===== src/rtl/reg_encoder_pkg.sv =====
// reg_encoder_pkg
// Shared constants and types for the register-mask encoder.
//   NUM_REGS  : number of registers / mask width
//   IDX_W     : width of a register index
//   state_t   : encoder control states (OCIOSO, EMITE, FIM)
//   MASK_ZERO : the empty register mask
package reg_encoder_pkg;

    localparam int NUM_REGS = 8;
    localparam int IDX_W    = 3;

    typedef enum logic [1:0] {
        OCIOSO = 2'd0,
        EMITE  = 2'd1,
        FIM    = 2'd2
    } state_t;

    localparam logic [NUM_REGS-1:0] MASK_ZERO = '0;

endpackage


===== src/rtl/prio_enc8.sv =====
// prio_enc8
// Combinational 8-to-3 priority encoder with selectable direction.
//   vec_i  : input vector
//   desc_i : 0 = lowest set bit wins, 1 = highest set bit wins
//   idx_o  : index of the winning bit (0 when vec_i is zero)
//   any_o  : at least one bit of vec_i is set
module prio_enc8
    import reg_encoder_pkg::*;
(
    input  logic [NUM_REGS-1:0] vec_i,
    input  logic                desc_i,
    output logic [IDX_W-1:0]    idx_o,
    output logic                any_o
);

    // The scan runs towards the preferred end so that the last match
    // written is the winner.
    always_comb begin
        idx_o = '0;
        if (desc_i) begin
            for (int k = 0; k < NUM_REGS; k++) begin
                if (vec_i[k]) begin
                    idx_o = IDX_W'(k);
                end
            end
        end else begin
            for (int k = NUM_REGS - 1; k >= 0; k--) begin
                if (vec_i[k]) begin
                    idx_o = IDX_W'(k);
                end
            end
        end
    end

    assign any_o = |vec_i;

endmodule


===== src/rtl/reg_encoder.sv =====
// reg_encoder
// Sequential register-mask encoder: emits the index of every set bit of a
// loaded 8-bit register mask, one index per valid/ready handshake.
// Optional feature macro: REG_ENCODER_DESC_EN adds the `descendente` input
// (1 = highest register first); without it the order is always ascending.
// Ports:
//   clock       : rising-edge clock
//   resetn      : asynchronous active-low reset
//   carga       : load pulse, accepted only when idle
//   mascara     : register mask (bit k = register rk)
//   descendente : order select, latched on load (REG_ENCODER_DESC_EN only)
//   ocupado     : mask being served
//   out_valid   : indice is valid
//   out_ready   : consumer accepts indice
//   indice      : index of the current pending register
//   fim         : one-cycle pulse after the last index
//   contagem    : indices accepted since the last load
module reg_encoder
    import reg_encoder_pkg::*;
(
    input  logic                clock,
    input  logic                resetn,
    input  logic                carga,
    input  logic [NUM_REGS-1:0] mascara,
`ifdef REG_ENCODER_DESC_EN
    input  logic                descendente,
`endif
    output logic                ocupado,
    output logic                out_valid,
    input  logic                out_ready,
    output logic [IDX_W-1:0]    indice,
    output logic                fim,
    output logic [3:0]          contagem
);

    state_t              state_q;
    logic [NUM_REGS-1:0] pendente_q;
    logic [NUM_REGS-1:0] pendente_d;
    logic [3:0]          contagem_q;
    logic [3:0]          contagem_d;
    logic                descSel;
    logic [IDX_W-1:0]    selIdx;
    logic                selAny;
    logic [IDX_W-1:0]    oppIdx;
    logic                oppAny;
    logic                handshake;
    logic                lastBit;

`ifdef REG_ENCODER_DESC_EN
    logic desc_q;

    always_ff @(posedge clock or negedge resetn) begin
        if (!resetn) begin
            desc_q <= 1'b0;
        end else if (state_q == OCIOSO && carga) begin
            desc_q <= descendente;
        end
    end

    assign descSel = desc_q;
`else
    assign descSel = 1'b0;
`endif

    // selEnc picks the bit to emit; oppEnc scans from the other end. When
    // both ends land on the same bit, exactly one bit is left pending.
    prio_enc8 selEnc (
        .vec_i  (pendente_q),
        .desc_i (descSel),
        .idx_o  (selIdx),
        .any_o  (selAny)
    );

    prio_enc8 oppEnc (
        .vec_i  (pendente_q),
        .desc_i (~descSel),
        .idx_o  (oppIdx),
        .any_o  (oppAny)
    );

    assign out_valid  = (state_q == EMITE) && selAny;
    assign indice     = out_valid ? selIdx : '0;
    assign ocupado    = (state_q == EMITE);
    assign fim        = (state_q == FIM);
    assign contagem   = contagem_q;

    assign handshake  = out_valid && out_ready;
    assign lastBit    = oppAny && (selIdx == oppIdx);
    assign pendente_d = pendente_q & ~(NUM_REGS'(1) << selIdx);
    assign contagem_d = contagem_q + 4'd1;

    always_ff @(posedge clock or negedge resetn) begin
        if (!resetn) begin
            state_q    <= OCIOSO;
            pendente_q <= MASK_ZERO;
            contagem_q <= '0;
        end else begin
            case (state_q)
                OCIOSO: begin
                    if (carga) begin
                        pendente_q <= mascara;
                        contagem_q <= '0;
                        state_q    <= (mascara == MASK_ZERO) ? FIM : EMITE;
                    end
                end
                EMITE: begin
                    if (handshake) begin
                        pendente_q <= pendente_d;
                        contagem_q <= contagem_d;
                        if (lastBit) begin
                            state_q <= FIM;
                        end
                    end
                end
                FIM: begin
                    state_q <= OCIOSO;
                end
                default: begin
                    state_q <= OCIOSO;
                end
            endcase
        end
    end

endmodule


===== config.mk =====
export PLATFORM = asap7
export DESIGN_NAME = reg_encoder
export DESIGN_NICKNAME = d
export VERILOG_FILES = /design/src/rtl/reg_encoder_pkg.sv /design/src/rtl/prio_enc8.sv /design/src/rtl/reg_encoder.sv
export SDC_FILE = /design/constraint.sdc
export NUM_CORES = 1
export LEC_CHECK = 0
export ABC_CLOCK_PERIOD_IN_PS = 215
export BUFFER_PORTS_ARGS = -buffer_cell BUFx4_ASAP7_75t_R
export CELL_PAD_IN_SITES_DETAIL_PLACEMENT = 1
export CELL_PAD_IN_SITES_GLOBAL_PLACEMENT = 2
export CORE_UTILIZATION = 35
export CORNER = BC
export DETAILED_ROUTE_END_ITERATION = 10
export PLACE_DENSITY_LB_ADDON = 0.1
export SLEW_MARGIN = 20
export SYNTH_ARGS = -nofsm -noshare
export SYNTH_HDL_FRONTEND = slang
export SYNTH_SLANG_ARGS = --single-unit

===== constraint.sdc =====
# times in ps, capacitances in fF
create_clock -name clock -period 215 [get_ports clock]
set_input_delay 21.5 -clock clock [delete_from_list [all_inputs] [get_ports clock]]
set_output_delay 21.5 -clock clock [all_outputs]
set_load 5 [all_outputs]

==> results of run 1 <==
## final timing paths
check	startpoint	endpoint	cells past startpoint
min	mascara[1]	pendente_q[1]	2
min in group asynchronous	resetn	pendente_q[1]	3
max	pendente_q[3]	contagem[3]	7
max in group asynchronous	resetn	pendente_q[0]	3
max reg2reg	pendente_q[3]	contagem[3]	7
min reg2reg	contagem[2]	contagem[2]	2
## cells in the mapped netlist (all sizes together)
library cell | n | area, um^2
OAI21 | 4 | 0.4666
OA211 | 6 | 0.6998
AOI21 | 2 | 0.2333
XOR2 | 1 | 0.1604
INV | 16 | 0.6998
TIEHI | 1 | 0.04374
NAND2 | 10 | 0.8748
AND3 | 10 | 0.8748
OR5 | 1 | 0.1166
AO32 | 3 | 0.3499
AO21 | 11 | 0.9769
DFFASRHQN | 14 | 5.307
XNOR2 | 2 | 0.3353
AND4 | 4 | 0.4374
AO221 | 2 | 0.3062
BUF | 6 | 0.8456
AO211 | 1 | 0.2333
OA21 | 7 | 0.7144
OR4 | 2 | 0.2187
AND2 | 10 | 0.9331
OR3 | 2 | 0.1895
NAND3 | 1 | 0.1604
## routing by layer
metal  vias up  global-route usage, %
M7           -                      0
M6           0                      0
M5           0                  2.356
M4          13                  2.030
M3          74                  12.62
M2         743                  15.45
M1         501                      -
## layout make-up
cell class / instances / area share, %
multi-input combinational: 79 / 39.57
clock buffer: 4 / 1.878
inverter: 16 / 3.408
tap: 48 / 6.676
sequential: 14 / 25.31
tie: 14 / 2.921
timing repair buffer: 44 / 20.24
## worst max-delay path: cells and delay by family (launching register included)
kind	cells	cell delay [ps]
buf+inv	1	16
xor+xnor	1	16
compound gates	2	38
flops	1	57
simple gates	3	69
## what timing repair did
item | 4_1_cts | 5_1_grt
setup buffers | 7 | 5
pin swaps | 0 | 4
gates cloned | 0 | 0
endpoints found under the setup margin | 2 | 2
resized for setup | 1 | 4
endpoints found under the hold margin | 14 | 1
hold buffers | 1 | 1
## state kept, by name, summed over array words and instances (netlist names)
register and count:
contagem 4, pendente_q 8, state_q 2
## cell families after synthesis
group           after synthesis  share of synthesized area (%)
xor+xnor                      3                          3.266
flops                        14                          34.97
compound gates               36                          26.22
simple gates                 40                          25.07
other cells                   1                         0.2882
buf+inv                      22                          10.18
## power breakdown
| group | switching (mW) | internal [mW] |
|---|---|---|
| Clock | 0.0334 | 0.0397 |
| Combinational | 0.343 | 0.390 |
| Sequential | 0.0495 | 0.160 |
## per-stage QoR
stage	hold WS, ps	setup WS (ps)
floorplan	4.597	22.60
CTS	0.05674	-1.826
global route	4.203	-0.03875
finish	6.476	4.684
global placement	31.15	14.95
detailed placement	31.08	17.09
==> reports/results.ini, run 1 <==
[run_status]
status = complete, no violations

[yosys]
syn_area_um2 = 15.18
ys_seq_area_share_pct = 34.97
synth_warnings = 1
avgSynthCellArea_um2 = 0.1308
ys_types = 32
synthCells = 116
yosys_register_bits = 14

[worst_setup_path]
cp_slowest_cell = DFFASRHQNx1
r2r_slack_ps = 5
arrival_ps = 230
worst-setup-path-type = flip-flop to flip-flop
cp-start-kind = flip-flop
cp.required_ps = 234
end_kind = flip-flop
worst_path_largest_cell_delay_ps = 57
crit_fanout = 5
crit_chain = AND4x2 > BUFx3 > AO211x2 > AO21x2 > OR4x2 > XNOR2x1 > AND2x4

[clock_tree]
cts_inserted_buffers = 3
cts_tree = built
clockRootBuffer = BUFx2
clk_path_buf_depth = 2
clock-sinks = 14
clkTransAtPathRegs_ps = 20
insertion_delay_ps = 32
h-tree-depth = 1

[sta]
fmax_ghz = 4.755
finalSetupViolations = 0
worst_pin_slew_ps = 39.99
fin_worst_skew_ps = 2.193
hold_viol = 0
slew_headroom_pct = 87.50
finalSetupTns_ps = 0
period_needed_ps = 210.3
fin_crit_sh_pct = 97.82
finalMaxSlewViolations = 0

[layout]
n_fill_cell = 319
drive_gt1_share_pct = 47.95
design_area_um2 = 20.97
final_util_pct = 49.52
seqCellArea_um2 = 5.307
syn_to_final_growth_pct = 38.13
instances_no_fill = 219
mostFrequentLayoutCells = BUFx3 (20), BUFx4 (19), INVx1 (15)
fin_nets = 184
antennaDiodeCount = 0
final_common_cell = BUFx3
multi_input_area_um2 = 8.296

[route]
m3_wirelength_um = 182
firstDrtPassIters = 3
dr_total_vias = 1331
dr_wl_m4_um = 31
wl_per_cell_um = 1.758
drt_iter0_markers = 21
drtAntennaViolNets = 0
drc = 0
drt-m2-wl_um = 159
top_layer = M5
wl_um = 385
vias_per_cell = 6.078

[pwr]
powerDensity_nw_per_um2 = 48440
leakage_nw = 11.83
peakVddDrop_mv = 7.179
p_total_mw = 1.016

[floorplan]
row_count = 24
die_h_um = 8.585
start_util_pct = 35.85
core-area_um2 = 42.34
die_width_um = 8.585
die-area_um2 = 73.70
io_pins = 22

[place]
routabilityCongestion = 0.4826
place_area_um2 = 19.23
dp_hpwl_um = 302.7
place_inst = 201
portBuffers = 21

[global_routing]
grt_max_degree = 15
grt_first_pass_wirelength_um = 617
gr-usage-all-layers_pct = 6.671
overflow = 0
grt_pass1_vias = 1259

[worst_hold_path]
hp-class = input pin to flip-flop

[run]
maxCapViolCount = 0

(Power assumes the default switching activity.)
==> run 2: changes to the inputs <==
Settings changed: CORE_ASPECT_RATIO from default to 0.8.
==> reports/results.ini, run 2 (synthesis results as in run 1) <==
[layout]
final_common_cell = BUFx4
mostFrequentLayoutCells = BUFx4 (21), INVx1 (16), BUFx3 (16)
syn_to_final_growth_pct = 33.91
antennaDiodeCount = 0  ; unchanged
largest_register_ffs = 8  ; unchanged
design_area_um2 = 20.32  ; -3.1%
final_util_pct = 49.17  ; -0.35 points
fin_nets = 179  ; -2.7%
drive_gt1_share_pct = 45.78  ; -2.2 points
largest_register = pendente_q

[place]
routabilityCongestion = 0.5301  ; +9.8%
dp_slack_ps = 14.61  ; -2.486 ps
dp_hpwl_um = 291  ; -3.9%
portBuffers = 21  ; unchanged
place_area_um2 = 19.06  ; -0.91%

[worst_setup_path]
crit_fanout = 6  ; +1
cp_slowest_cell = DFFASRHQNx1
worst-setup-path-type = flip-flop to output port
end_kind = output port
worst_path_largest_cell_delay_ps = 55  ; about the same
arrival_ps = 188  ; -42 ps
cp-start-kind = flip-flop
cpMostUsedCell = AND2x2
crit_family = simple AND/OR/NAND/NOR gates
cp.required_ps = 194  ; -41 ps
crit_chain = AND4x2 > NAND2x1 > AND2x2 > AND2x2 > BUFx4
path_buf_inv = 1  ; unchanged

[run_status]
status = complete, no violations

[pwr]
intPower_mw = 0.5714  ; -3.1%
power_frac_seq_pct = 21.6  ; +1.0 points
peakVddDrop_mv = 9.271  ; +29%
combPwrFrac_pct = 71.0  ; -1.2 points
clkPwrFrac_pct = 7.4  ; +0.2 points
p_total_mw = 0.9873  ; -2.8%
powerDensity_nw_per_um2 = 48580  ; +0.29%
leakage_nw = 11.25  ; -4.9%
switchingPower_mw = 0.4159  ; -2.3%
p_sw_share_pct = 42.13  ; +0.21 points

[global_routing]
grt_pass1_vias = 1154  ; -8.3%
overflow = 0  ; unchanged
gr-usage-all-layers_pct = 6.320  ; -0.35 points
grt_first_pass_wirelength_um = 568  ; -7.9%
grt_max_degree = 15  ; unchanged

[route]
vias_per_cell = 6.024  ; -0.88%
wl_per_cell_um = 1.784  ; +1.5%
firstDrtPassIters = 3  ; unchanged
drtAntennaViolNets = 0  ; unchanged
drt_iter0_markers = 19  ; -9.5%
wl_um = 371  ; -3.6%
dr_total_vias = 1253  ; -5.9%
drc = 0  ; unchanged

[sta]
hold_viol = 0  ; unchanged
fin_worst_skew_ps = 2.056  ; -0.1364 ps
worst_pin_slew_ps = 61.65  ; +21.66 ps
postLayoutSetupSlackWorst_ps = 5.478  ; +0.7945 ps
rsz0062_at_grt = yes
period_needed_ps = 209.5  ; -0.7945 ps
finalSetupViolations = 0  ; unchanged
fmax_ghz = 4.773  ; +0.38%
finalSetupTns_ps = 0  ; unchanged
fin_crit_sh_pct = 97.45  ; -0.37 points
slew_headroom_pct = 80.73  ; -6.8 points
finalMaxSlewViolations = 0  ; unchanged

[clock_tree]
insertion_delay_ps = 32  ; about the same
h-tree-depth = 1  ; unchanged
cts_inserted_buffers = 3  ; unchanged
clk_path_buf_depth = 2  ; unchanged
clock-sinks = 14  ; unchanged
clockRootBuffer = BUFx2
cts_tree = built
clkTransAtPathRegs_ps = 19  ; about the same

[floorplan]
die_width_um = 9.362  ; +9.1%
row_count = 21  ; -13%
die_h_um = 7.890  ; -8.1%
core-area_um2 = 41.33  ; -2.4%
io_pins = 22  ; unchanged
start_util_pct = 36.72  ; +0.87 points
die-area_um2 = 73.87  ; +0.22%

[run]
maxCapViolCount = 0  ; unchanged

[worst_hold_path]
hp-class = input pin to flip-flop

-- run 2: cell count changes in the layout (fill, tap and decap cells not counted), sizes merged --
cell  change
BUF       -5
-- run 2: repair_timing --
item                                    CTS  global route
cloned                                    0             0
endpoints found under the setup margin    2             2
pin swaps                                 0             2
hold buffers                              1             1
setup buffers                             4             3
endpoints found under the hold margin    14             1
gates resized for setup                   1             1
-- run 2: area by class of cell --
class / instances / area, um^2
timing repair buffer: 39 / 3.689
tap: 42 / 1.225
inverter: 16 / 0.6998
clock buffer: 4 / 0.3937
fill: 296 / 21.01
multi-input combinational: 79 / 8.398
tie: 14 / 0.6124
sequential: 14 / 5.307
-- run 2: power groups by stage --
| stage | logic, mW | registers [mW] | clock network (mW) |
|---|---|---|---|
| 2_1_floorplan | 0.542 | 0.201 | 0 |
| 3_3_place_gp | 0.647 | 0.221 | 0 |
| 3_5_place_dp | 0.646 | 0.221 | 0 |
| 4_1_cts | 0.676 | 0.212 | 0.0748 |
| 5_1_grt | 0.728 | 0.216 | 0.0769 |
| 6_report | 0.701 | 0.213 | 0.0731 |
-- run 2: stage by stage --
| step | hold slack [ps] | std cells |
|---|---|---|
| floorplan | 4.597 | 129 |
| global placement | 30.93 | 195 |
| detailed placement | 30.59 | 195 |
| CTS | 0.2999 | 204 |
| global route | 4.992 | 208 |
| finish | 6.728 | 208 |
-- run 2: path summary, 6_finish.rpt --
| path | cells after the start | endpoint | slack [ps] | start |
|---|---|---|---|---|
| max | 5 | indice[0] | 5 | pendente_q[0] |
| min | 2 | pendente_q[1] | 7 | mascara[1] |
| max reg2reg | 7 | contagem[3] | 7 | pendente_q[0] |
| min reg2reg | 2 | contagem[2] | 52 | contagem[2] |
| max in group asynchronous | 3 | pendente_q[7] | 189 | resetn |
| min in group asynchronous | 3 | state_q[1] | 12 | resetn |
-- run 2: metal layers --
| metal | wire length [um] | track usage (%) |
|---|---|---|
| M2 | 165 | 15.32 |
| M3 | 163 | 11.61 |
| M4 | 34 | 2.617 |
| M5 | 8 | 1.285 |
| M6 | 0 | 0 |
| M7 | 0 | 0 |
